**src/rtl/rgb565_beat_packer.sv**
```systemverilog
// Packs pairs of 64-bit RGB565 beats into 128-bit AXI-Stream beats and regenerates
// frame boundaries from a pixel count, pulsing frame_err on length mismatches.
//
// state | meaning
// LO    | nothing held, next beat becomes the lower half
// HI    | lower half held in lo_q, next beat completes the output
// OUT   | output beat valid, waiting for m_tready
module rgb565_beat_packer #(
  parameter int FRAME_PIXELS = 1024,
  parameter int CNT_W        = 16
) (
  input  logic         aclk,
  input  logic         areset,
  input  logic         s_tvalid,
  output logic         s_tready,
  input  logic         s_tlast,
  input  logic [63:0]  rgb565_in,
  output logic         m_tvalid,
  input  logic         m_tready,
  output logic         m_tlast,
  output logic [127:0] m_tdata,
  output logic [15:0]  m_tkeep,
  output logic         frame_err
);

  typedef enum logic [1:0] {ST_LO, ST_HI, ST_OUT} state_t;

  state_t             state_q, state_d;
  logic [CNT_W-1:0]   cnt_q, cnt_d;
  logic [63:0]        lo_q, lo_d;
  logic [127:0]       data_q, data_d;
  logic [15:0]        keep_q, keep_d;
  logic               last_q, last_d;
  logic               err_q, err_d;

  logic [CNT_W-1:0]   cnt_next;
  logic               cnt_hit;
  logic               end_evt;
  logic               in_acc;

  assign s_tready = !areset && ((state_q != ST_OUT) || m_tready);
  assign in_acc   = s_tvalid && s_tready;
  assign cnt_next = cnt_q + CNT_W'(4);
  assign cnt_hit  = (cnt_next == CNT_W'(FRAME_PIXELS));
  assign end_evt  = s_tlast || cnt_hit;

  always_ff @(posedge aclk) begin
    if (areset) begin
      state_q <= ST_LO;
      cnt_q   <= '0;
      lo_q    <= '0;
      data_q  <= '0;
      keep_q  <= '0;
      last_q  <= 1'b0;
      err_q   <= 1'b0;
    end else begin
      state_q <= state_d;
      cnt_q   <= cnt_d;
      lo_q    <= lo_d;
      data_q  <= data_d;
      keep_q  <= keep_d;
      last_q  <= last_d;
      err_q   <= err_d;
    end
  end

  always_comb begin
    state_d = state_q;
    case (state_q)
      ST_LO:   if (in_acc) state_d = end_evt ? ST_OUT : ST_HI;
      ST_HI:   if (in_acc) state_d = ST_OUT;
      ST_OUT: begin
        // Accepting alongside the output handshake treats the new beat as a fresh lower half
        if (m_tready) begin
          if (in_acc) state_d = end_evt ? ST_OUT : ST_HI;
          else        state_d = ST_LO;
        end
      end
      default: state_d = ST_LO;
    endcase
  end

  always_comb begin
    lo_d   = lo_q;
    data_d = data_q;
    keep_d = keep_q;
    last_d = last_q;
    cnt_d  = cnt_q;
    err_d  = 1'b0;
    if (in_acc) begin
      cnt_d = end_evt ? '0 : cnt_next;
      err_d = (s_tlast != cnt_hit);
      if (state_q == ST_HI) begin
        data_d = {rgb565_in, lo_q};
        keep_d = 16'hFFFF;
        last_d = end_evt;
      end else begin
        lo_d = rgb565_in;
        if (end_evt) begin
          data_d = {64'h0, rgb565_in};
          keep_d = 16'h00FF;
          last_d = 1'b1;
        end
      end
    end
  end

  assign m_tvalid  = (state_q == ST_OUT);
  assign m_tdata   = data_q;
  assign m_tkeep   = keep_q;
  assign m_tlast   = last_q;
  assign frame_err = err_q;

endmodule

```
**config.mk**
```make
export PLATFORM = asap7
export DESIGN_NAME = rgb565_beat_packer
export DESIGN_NICKNAME = d
export VERILOG_FILES = /design/src/rtl/rgb565_beat_packer.sv
export SDC_FILE = /design/constraint.sdc
export NUM_CORES = 1
export LEC_CHECK = 0
export BUFFER_PORTS_ARGS = -buffer_cell BUFx4_ASAP7_75t_R
export CAP_MARGIN = 20
export CORE_ASPECT_RATIO = 0.9
export CORE_UTILIZATION = 38
export CORNER = BC
export CTS_CLUSTER_DIAMETER = 15
export DETAILED_ROUTE_END_ITERATION = 6
export PLACE_DENSITY = 0.59
export SLEW_MARGIN = 10
export SYNTH_ARGS = -nofsm -noshare
export SYNTH_HDL_FRONTEND = slang
export SYNTH_SLANG_ARGS = --single-unit
```
**constraint.sdc**
```tcl
# times in ps, capacitances in fF
create_clock -name aclk -period 280 [get_ports aclk]
set_clock_uncertainty 5 [all_clocks]
set_input_delay 28 -clock aclk [delete_from_list [all_inputs] [get_ports aclk]]
set_output_delay 28 -clock aclk [all_outputs]
set_load 0.5 [all_outputs]
```
==> results.json, run 1 <==
{
  "area_growth_pct": 30.09,
  "slew_headroom_pct": 54.77,
  "grt.total_usage_pct": 9.576,
  "yosys_warnings": 1,
  "overflow": 0,
  "async_flop_share_pct": 0,
  "outcome": "complete, no violations",
  "ctsResizeCount": 0,
  "rsz0062_at_grt": "no",
  "pre_cts_ws_ps": 26.96,
  "fin_setup_tns_ps": 0,
  "utilization_pct": 50.08,
  "wl_m3_um": 1839,
  "worstMarginPinSlew_ps": 144.7,
  "via_per_inst": 7.144,
  "num_vias": 12030,
  "clkSinkCount": 212,
  "row_count": 68,
  "postCtsSetupBuffers": 0,
  "hold_violations": 0,
  "ir_drop_v": 0.004202,
  "wl_m2_um": 1485,
  "diodes": 0,
  "post-dp-hpwl_um": 2287,
  "dr.max_layer_used": "M5",
  "drcViolationCount": 0,
  "cap_violations": 0,
  "fmax_mhz": 3917,
  "num-nets-final": 1601,
  "synthFlopType": "DFFHQNx1",
  "postCtsHoldBufs": 205,
  "synth_cell_types": 32,
  "required_ps": 337,
  "die_x_um": 22.59,
  "power_w": 0.002703,
  "drive_gt1_share_pct": 44.12,
  "grt_pass1_vias": 11460,
  "cts_buffers": 26,
  "route.m4.wl_um": 326,
  "hp-class": "in2reg",
  "slew_violations": 0,
  "start_kind": "register",
  "ant_nets": 0,
  "die_h_um": 20.53,
  "r2r_slack_ps": 25,
  "clk_latency_ps": 72,
  "endpoint_kind": "register",
  "routed_wl_um": 3783,
  "clockBufferDepth": 3,
  "cts_tree": "done",
  "critPathArrivalTime_ps": 312,
  "io_pins": 217,
  "power_density_mw_per_mm2": 14330,
  "fillCellCount": 1931,
  "synth_area_um2": 145.0,
  "cp_max_fo": 33,
  "syn_avg_cell_area_um2": 0.1266,
  "period_needed_ps": 255.3,
  "cts.reportedPaths.clkPinSlew_ps": 13,
  "start_util_pct": 38.49,
  "syn_nets": 1215,
  "ys_seq_elements": 212,
  "design.die.area_um2": 463.9,
  "place.gp.congestion": 0.5500,
  "initialDrtViolationCount": 243,
  "critPathKind": "reg2reg",
  "cts_root_buf": "BUFx4",
  "wire_per_inst_um": 2.246,
  "grt_pass1_wl_um": 5889,
  "syn_inst": 1146,
  "io_buffers": 216,
  "h-tree-depth": 1,
  "dr.pass1.iters": 4,
  "setup_ws_ps": 24.68,
  "coreArea_um2": 376.7,
  "ys_seq_area_share_pct": 42.63,
  "post-route-period-util_pct": 91.18,
  "setup_viol": 0,
  "leakage_nw": 118.1,
  "grt_max_degree": 76
}
==> cell families (layout without fill, tap and decap cells) <==
kind of cell | after synthesis | after routing | share of synthesized area [%]
AO/OA/AOI/OAI | 290 | 290 | 24.61
buffers and inverters | 327 | 729 | 12.84
AND/OR/NAND/NOR | 314 | 314 | 19.59
XOR/XNOR | 3 | 3 | 0.3318
flip-flops | 212 | 212 | 42.63
==> metrics by stage <==
| step | hold WS, ps | cells | cell area (um2) |
|---|---|---|---|
| finish | 3.863 | 1684 | 188.7 |
| global route | 0.08495 | 1684 | 188.7 |
| CTS | 0.004878 | 1659 | 186.8 |
| detailed placement | 31.56 | 1410 | 165.6 |
| global placement | 30.79 | 1410 | 165.6 |
| floorplan | 23.79 | 1146 | 145.0 |
==> critical path, stage by stage (launching register included) <==
cell      delay [ps]
DFFHQNx1          43
OR5x1             36
OR5x1             51
OR3x2             36
NAND2x2           13
BUFx6f            22
AO33x2            30
==> cell usage in the layout (no fill, tap or decap), types with 2 or more instances in the layout <==
cell,n
AND5x1,2
AO32x1,2
NAND2x2,3
OR3x1,73
NAND2x1,134
OA211x2,67
AND4x1,4
BUFx6f,19
OR4x1,6
OAI22x1,63
AO21x1,69
OA21x2,8
BUFx3,15
NOR2x1,71
BUFx2,242
INVx1,204
OR5x1,4
BUFx4,219
BUFx8,24
XNOR2x2,3
AOI211x1,3
OAI21x1,7
DFFHQNx1,211
AND2x2,8
BUFx4f,3
AO33x2,63
AOI21x1,6
NOR3x1,4
==> registers in the layout (all words and copies together), names as in the netlist <==
register   count
m_tlast        1
m_tdata      128
m_tkeep        2
state_q        2
lo_q          64
frame_err      1
cnt_q         14
==> path summary, 6_finish.rpt <==
path                                               start                  endpoint  cells after the start
worst max register to register     cnt_q[7]$_SDFFE_PP0P_  m_tdata[50]$_SDFFE_PP0P_                      6
worst max-delay path               cnt_q[7]$_SDFFE_PP0P_  m_tdata[50]$_SDFFE_PP0P_                      6
worst min register to register  m_tkeep[14]$_SDFFE_PP0P_  m_tkeep[14]$_SDFFE_PP0P_                      1
worst min-delay path                       rgb565_in[56]     lo_q[56]$_SDFFE_PP0P_                      4
==> synthesized netlist by cell type, types with 2 or more instances <==
cell type | number | share of area [%]
DFFHQNx1 | 212 | 43
AND2x2 | 8 | 0.48
NOR3x1 | 4 | 0.44
BUFx3 | 12 | 0.72
AO33x2 | 63 | 6.3
XNOR2x2 | 3 | 0.33
AO32x1 | 2 | 0.16
OR4x1 | 6 | 0.42
OR5x1 | 4 | 0.32
INVx1 | 205 | 6.2
BUFx6f | 8 | 0.80
OA21x2 | 8 | 0.56
AOI21x1 | 6 | 0.48
OAI22x1 | 63 | 6.3
AOI211x1 | 3 | 0.36
OA211x2 | 67 | 5.4
AND5x1 | 2 | 0.16
AO21x1 | 69 | 4.2
AND4x1 | 4 | 0.28
NOR2x1 | 71 | 4.3
OAI21x1 | 7 | 0.56
BUFx2 | 102 | 5.1
OR3x1 | 73 | 4.4
NAND2x1 | 136 | 8.2
==> routing by layer <==
metal / vias to the layer above / GRT usage (%)
M7: - / 0
M6: 0 / 0
M5: 0 / 2.196
M4: 166 / 2.068
M3: 684 / 19.57
M2: 6548 / 22.62
M1: 4632 / -
==> final cells by class <==
type	count	area, um2	area share [%]
Multi-Input combinational cell	607	64.71	34.30
Sequential cell	212	61.83	32.77
Timing Repair Buffer	480	42.89	22.74
Inverter	205	8.981	4.760
Clock buffer	43	5.963	3.161
Tap cell	136	3.966	2.102
Clock inverter	1	0.3208	0.1700
==> power by group <==
group,total [W],leakage [nW],internal (W),switching (W)
Combinational,0.000483,78.4,0.000272,0.000211
Clock,0.000938,4.99,0.000519,0.000419
Sequential,0.00128,34.7,0.00123,0.0000489
Total,0.00270,118,0.00203,0.000678
No activity file was read; power rests on OpenSTA's default activity.
==> inputs of run 2 (changes only) <==
Settings changed: ABC_AREA set to 1, PLACE_DENSITY 0.59 to 0.58.
==> run 2 against run 1 <==
Compared with the run above: global-route usage decreased by 0.95 points; largest power group unchanged; critical path depth is 7 higher; non-clock buffer count decreased by 83.
==> results.json, run 2 <==
{
  "r2r_slack_ps": 7,
  "initialDrtViolationCount": 214,
  "endpoint_kind": "register",
  "required_ps": 320,
  "slew_violations": 0,
  "power_density_mw_per_mm2": 12780,
  "timing.critical_path.from": "cnt_q[5]$_SDFFE_PP0P_",
  "ys_seq_elements": 212,
  "placed_area_um2": 181.1,
  "syn_inst": 1256,
  "hold_violations": 0,
  "leakage_nw": 136.4,
  "design.die.area_um2": 508.1,
  "post-route-period-util_pct": 97.61,
  "area_growth_pct": 22.63,
  "critPathArrivalTime_ps": 313,
  "die_h_um": 21.48,
  "hold_path.startpoint": "s_tvalid",
  "coreArea_um2": 414.1,
  "slew_headroom_pct": 49.81,
  "final_common_cell": "BUFx4",
  "dr.pass1.iters": 3,
  "num-nets-final": 1632,
  "rsz0062_at_grt": "yes",
  "r2r_start": "cnt_q[5]$_SDFFE_PP0P_",
  "yosys_warnings": 1,
  "async_flop_share_pct": 0,
  "synth_top_area_share_pct": 38.57,
  "pre_cts_ws_ps": 14.16,
  "fmax_mhz": 3659,
  "holdPathEnd": "cnt_q[8]$_SDFFE_PP0P_",
  "reg2reg_depth": 13,
  "diodes": 0,
  "post-dp-hpwl_um": 2382,
  "cts_tree": "done",
  "synth_common_cells": "212 x DFFHQNx1, 205 x INVx1, 134 x AOI21x1",
  "io_buffers": 216,
  "grt.total_usage_pct": 8.629,
  "synthFlopType": "DFFHQNx1",
  "cap_violations": 0,
  "synth_cell_types": 26,
  "drcViolationCount": 0,
  "period_needed_ps": 273.3,
  "drive_gt1_share_pct": 42.67,
  "synth.most_common_cell": "DFFHQNx1",
  "setup_viol": 0,
  "grt_max_degree": 79,
  "start_kind": "register",
  "grt_pass1_wl_um": 5760,
  "critPathKind": "reg2reg",
  "cts.reportedPaths.clkPinSlew_ps": 17,
  "yosysTopAreaCell": "DFFHQNx1",
  "die_x_um": 23.65,
  "clk_latency_ps": 62,
  "setup_ws_ps": 6.693,
  "cts_root_buf": "BUFx8",
  "row_count": 71,
  "cts_buffers": 13,
  "place.gp.congestion": 0.5398,
  "grt_pass1_vias": 10730,
  "hp-class": "in2reg",
  "overflow": 0,
  "synth_area_um2": 160.3,
  "clkSinkCount": 212,
  "num_vias": 11260,
  "final_cell_mix": "216 x BUFx4, 212 x DFFHQNx1, 202 x INVx1",
  "via_per_inst": 6.585,
  "ir_drop_v": 0.007311,
  "io_pins": 217,
  "hold_path_depth": 4,
  "rr_endpoint": "m_tdata[97]$_SDFFE_PP0P_",
  "routed_wl_um": 3614,
  "ys_seq_area_share_pct": 38.57,
  "syn_nets": 1325,
  "syn_avg_cell_area_um2": 0.1276,
  "ant_nets": 0,
  "largest_register_ffs": 128,
  "cp_max_fo": 15,
  "h-tree-depth": 1,
  "outcome": "complete, no violations",
  "start_util_pct": 38.71,
  "synthTopCellsByArea": "DFFHQNx1 39%, AOI21x1 9.8%, NAND2x2 9.2%, OA21x2 6.7%, NAND2x1 6.2%",
  "worstMarginPinSlew_ps": 160.6,
  "fillCellCount": 2108,
  "utilization_pct": 47.47,
  "wire_per_inst_um": 2.113,
  "design_area_um2": 196.6,
  "clockBufferDepth": 3
}
run 2: changes by cell type after synthesis, moves of 14 or more:
cell     before  now
AND3x1        1   63
AO33x2       63    0
AOI21x1       6  134
BUFx2       102   88
NAND2x1     136  114
NAND2x2       1  101
NOR2x1       71   30
OA211x2      67   14
OA21x2        8  105
OAI21x1       7   67
OAI22x1      63    0
OR3x1        73    0
run 2: layout make-up:
cell class | count | area, um2 | share of cell area (%)
timing repair buffer | 397 | 37.66 | 19.16
clock inverter | 2 | 0.1750 | 0.08901
tap | 142 | 4.141 | 2.107
inverter | 206 | 9.069 | 4.614
multi-input combinational | 733 | 79.48 | 40.43
clock buffer | 18 | 4.228 | 2.151
sequential | 212 | 61.82 | 31.45
run 2: what timing repair did:
action,CTS,global route
endpoints found under the hold margin,194,1
gates resized for setup,0,9
setup buffers,0,10
setup endpoints to repair,0,57
hold buffers,132,1
run 2: metrics by stage:
stage,TNS (ps),instances,total power [W],hold WS [ps]
6_report,0,1710,0.002511,2.967
5_1_grt,-4.489,1710,0.002581,1.777
4_1_cts,0,1699,0.002528,0.2204
3_5_place_dp,0,1547,0.001682,31.50
3_3_place_gp,0,1547,0.001681,31.83
2_1_floorplan,0,1256,0.001576,28.16
run 2: kinds of logic after synthesis:
logic type,share of synthesized area [%]
buffers and inverters,11.92
DFF,38.57
AOI/OAI and AO/OA,26.59
and+or+nand+nor,22.32
xor gates and xnor gates,0.6003
run 2: worst max-delay path: stages (launching register included):
cell	delay [ps]
DFFHQNx1	45
NOR2x2	15
NAND2x2	18
NOR2x2	17
AND2x4	19
NOR2x2	9
NOR2x2	12
NAND2x1	11
OAI21x1	9
AOI21x1	15
BUFx6f	21
BUFx12f	25
NAND2x2	8
AOI21x1	8
run 2: report_power, final:
| part | internal (W) | total, W | leakage [nW] | switching [W] |
|---|---|---|---|---|
| logic | 0.000225 | 0.000467 | 97.5 | 0.000242 |
| clock network | 0.000413 | 0.000821 | 4.20 | 0.000407 |
| registers | 0.00121 | 0.00122 | 34.7 | 0.0000170 |
run 2: how the worst max path moves through the flow:
| stage | slack [ps] | cells past startpoint | to |
|---|---|---|---|
| after floorplan | 32 | 13 | m_tdata[118]$_SDFFE_PP0P_ |
| after global placement | 16 | 12 | m_tdata[110]$_SDFFE_PP0P_ |
| after detailed placement | 14 | 13 | m_tdata[24]$_SDFFE_PP0P_ |
| after CTS | 5 | 13 | m_tdata[27]$_SDFFE_PP0P_ |
| after global routing | -1 | 13 | m_tdata[97]$_SDFFE_PP0P_ |
| final | 7 | 13 | m_tdata[97]$_SDFFE_PP0P_ |
run 2: per-layer routing:
metal | vias up | part of all wire, % | GRT usage [%] | wire length (um)
M7 | - | 0 | 0 | 0
M6 | 0 | 0 | 0 | 0
M5 | 4 | 4.0 | 1.927 | 143
M4 | 161 | 7.4 | 1.974 | 267
M3 | 486 | 46 | 16.67 | 1656
M2 | 6054 | 43 | 21.50 | 1546
M1 | 4555 | - | - | -
==> inputs of run 3 (changes only) <==
Settings changed: CTS_BUF_LIST set to BUFx16f_ASAP7_75t_R, RECOVER_POWER set to 50.
==> run 3 against run 2 <==
Compared with the run above: die area is the same; maximum frequency fell by 0.33%; utilization shrank 0.87 points.
==> results.json, run 3 (same netlist as run 2, synthesis figures left out) <==
{
  "slew_headroom_pct": 52.05,
  "required_ps": 314,
  "cts_root_buf": "BUFx16f",
  "hold_violations": 0,
  "clk_latency_ps": 54,
  "post-dp-hpwl_um": 2382,
  "ir_drop_v": 0.007215,
  "diodes": 0,
  "die_h_um": 21.48,
  "io_buffers": 216,
  "area_growth_pct": 20.39,
  "routed_wl_um": 3474,
  "wire_per_inst_um": 2.095,
  "fillCellCount": 2088,
  "drcViolationCount": 0,
  "fmax_mhz": 3647,
  "grt_max_degree": 79,
  "hp-class": "in2reg",
  "worstPathCellList": "NOR2x2 > NAND2x2 > NOR2x2 > AND2x4 > NOR2x2 > NOR2x2 > NAND2x1 > OAI21x1 > AOI21x1 > BUFx6f > BUFx12f > NAND2x2 > AOI21x1",
  "critPathKind": "reg2reg",
  "reg2reg_depth": 13,
  "grt_pass1_vias": 10550,
  "cts.reportedPaths.clkPinSlew_ps": 15,
  "h-tree-depth": 1,
  "holdPathEnd": "lo_q[60]$_SDFFE_PP0P_",
  "setup_viol": 0,
  "utilization_pct": 46.61,
  "design.die.area_um2": 508.1,
  "endpoint_kind": "register",
  "start_util_pct": 38.71,
  "start_kind": "register",
  "num_vias": 10950,
  "num-nets-final": 1580,
  "coreArea_um2": 414.1,
  "final_common_cell": "BUFx4",
  "hold_path.startpoint": "rgb565_in[60]",
  "power_w": 0.002523,
  "dp_cells": 1547,
  "grt.total_usage_pct": 8.293,
  "clkSinkCount": 212,
  "io_pins": 217,
  "power_density_mw_per_mm2": 13070,
  "outcome": "complete, no violations",
  "rsz0062_at_grt": "yes",
  "drive_gt1_share_pct": 40.57,
  "post-route-period-util_pct": 97.93,
  "cap_violations": 0,
  "slew_violations": 0,
  "clockBufferDepth": 3,
  "cts_tree": "done",
  "initialDrtViolationCount": 193,
  "cp_max_fo": 16,
  "r2r_start": "cnt_q[5]$_SDFFE_PP0P_",
  "rr_endpoint": "m_tdata[109]$_SDFFE_PP0P_",
  "die_x_um": 23.65,
  "largest_register_ffs": 128,
  "leakage_nw": 134.4,
  "ant_nets": 0,
  "worstMarginPinSlew_ps": 153.5,
  "via_per_inst": 6.603,
  "dr.pass1.iters": 3,
  "place.gp.congestion": 0.5398,
  "cpMaxStageDelayCell": "DFFHQNx1",
  "row_count": 71,
  "overflow": 0,
  "grt_pass1_wl_um": 5550,
  "cts_buffers": 13,
  "final_cell_mix": "216 x BUFx4, 212 x DFFHQNx1, 204 x INVx1",
  "fin_cells": 1658,
  "period_needed_ps": 274.2,
  "r2r_slack_ps": 6,
  "hold_path_depth": 3,
  "critPathArrivalTime_ps": 309,
  "critPathMostFrequentCell": "NOR2x2",
  "cp_slowest_stage_delay_ps": 45
}
run 3: cell types whose count changed in the layout (fill, tap and decap cells not counted), sizes merged:
| cell | delta |
|---|---|
| INV | +5 |
| BUF | -57 |
run 3: worst max path at each step:
stage / startpoint / end / slack [ps] / depth (start not counted)
6_report: cnt_q[5]$_SDFFE_PP0P_ / m_tdata[109]$_SDFFE_PP0P_ / 6 / 13
5_1_grt: cnt_q[5]$_SDFFE_PP0P_ / m_tdata[109]$_SDFFE_PP0P_ / -2 / 13
4_1_cts: cnt_q[3]$_SDFFE_PP0P_ / m_tdata[27]$_SDFFE_PP0P_ / 6 / 13
3_5_place_dp: cnt_q[3]$_SDFFE_PP0P_ / m_tdata[24]$_SDFFE_PP0P_ / 14 / 13
3_3_place_gp: cnt_q[6]$_SDFFE_PP0P_ / m_tdata[110]$_SDFFE_PP0P_ / 16 / 12
2_1_floorplan: cnt_q[7]$_SDFFE_PP0P_ / m_tdata[118]$_SDFFE_PP0P_ / 32 / 13
run 3: critical path: cells and delay by family, from the launching register on:
kind,cells,cell delay [ps]
AOI/OAI and AO/OA,3,33
buffers and inverters,2,45
DFF,1,45
and+or+nand+nor,8,109
run 3: stage by stage:
step / hold WS (ps) / worst slack [ps] / setup TNS [ps] / cell area, um2
final: 3.164 / 5.783 / 0 / 193.0
after global routing: 0.2079 / -1.717 / -6.744 / 193.0
after CTS: 0.02316 / 5.531 / 0 / 191.6
after detailed placement: 31.50 / 14.16 / 0 / 181.1
after global placement: 31.83 / 16.02 / 0 / 181.1
after floorplan: 28.16 / 31.99 / 0 / 160.3
run 3: layout make-up:
type                    count  area, um2  share of cell area, %
clock buffers              13      4.170                  2.161
clock inverters             7     0.4374                 0.2267
inverters                 206      9.069                  4.699
multi-input cells         733      79.48                  41.18
flip-flops and latches    212      61.82                  32.03
well taps                 142      4.141                  2.146
repair buffers            345      33.87                  17.55
run 3: timing repair:
action | in CTS | in global routing
endpoints found under the hold margin | 142 | 0
gates resized for setup | 0 | 9
setup buffers | 0 | 10
hold buffers | 81 | 0
endpoints found under the setup margin | 0 | 51
run 3: per-layer routing:
layer / share of wire, % / routed length (um) / up-vias / GRT usage [%]
M1: - / - / 4451 / -
M2: 43 / 1497 / 5880 / 20.52
M3: 46 / 1583 / 460 / 15.95
M4: 7.0 / 244 / 156 / 2.012
M5: 4.3 / 148 / 0 / 2.007
M6: 0 / 0 / 0 / 0
M7: 0 / 0 / - / 0
run 3: report_power, final:
group	internal, W	switching [W]	leakage (nW)
sequential	0.00121	0.0000169	34.7
combinational	0.000213	0.000236	95.2
clock	0.000435	0.000415	4.50
total	0.00185	0.000668	134
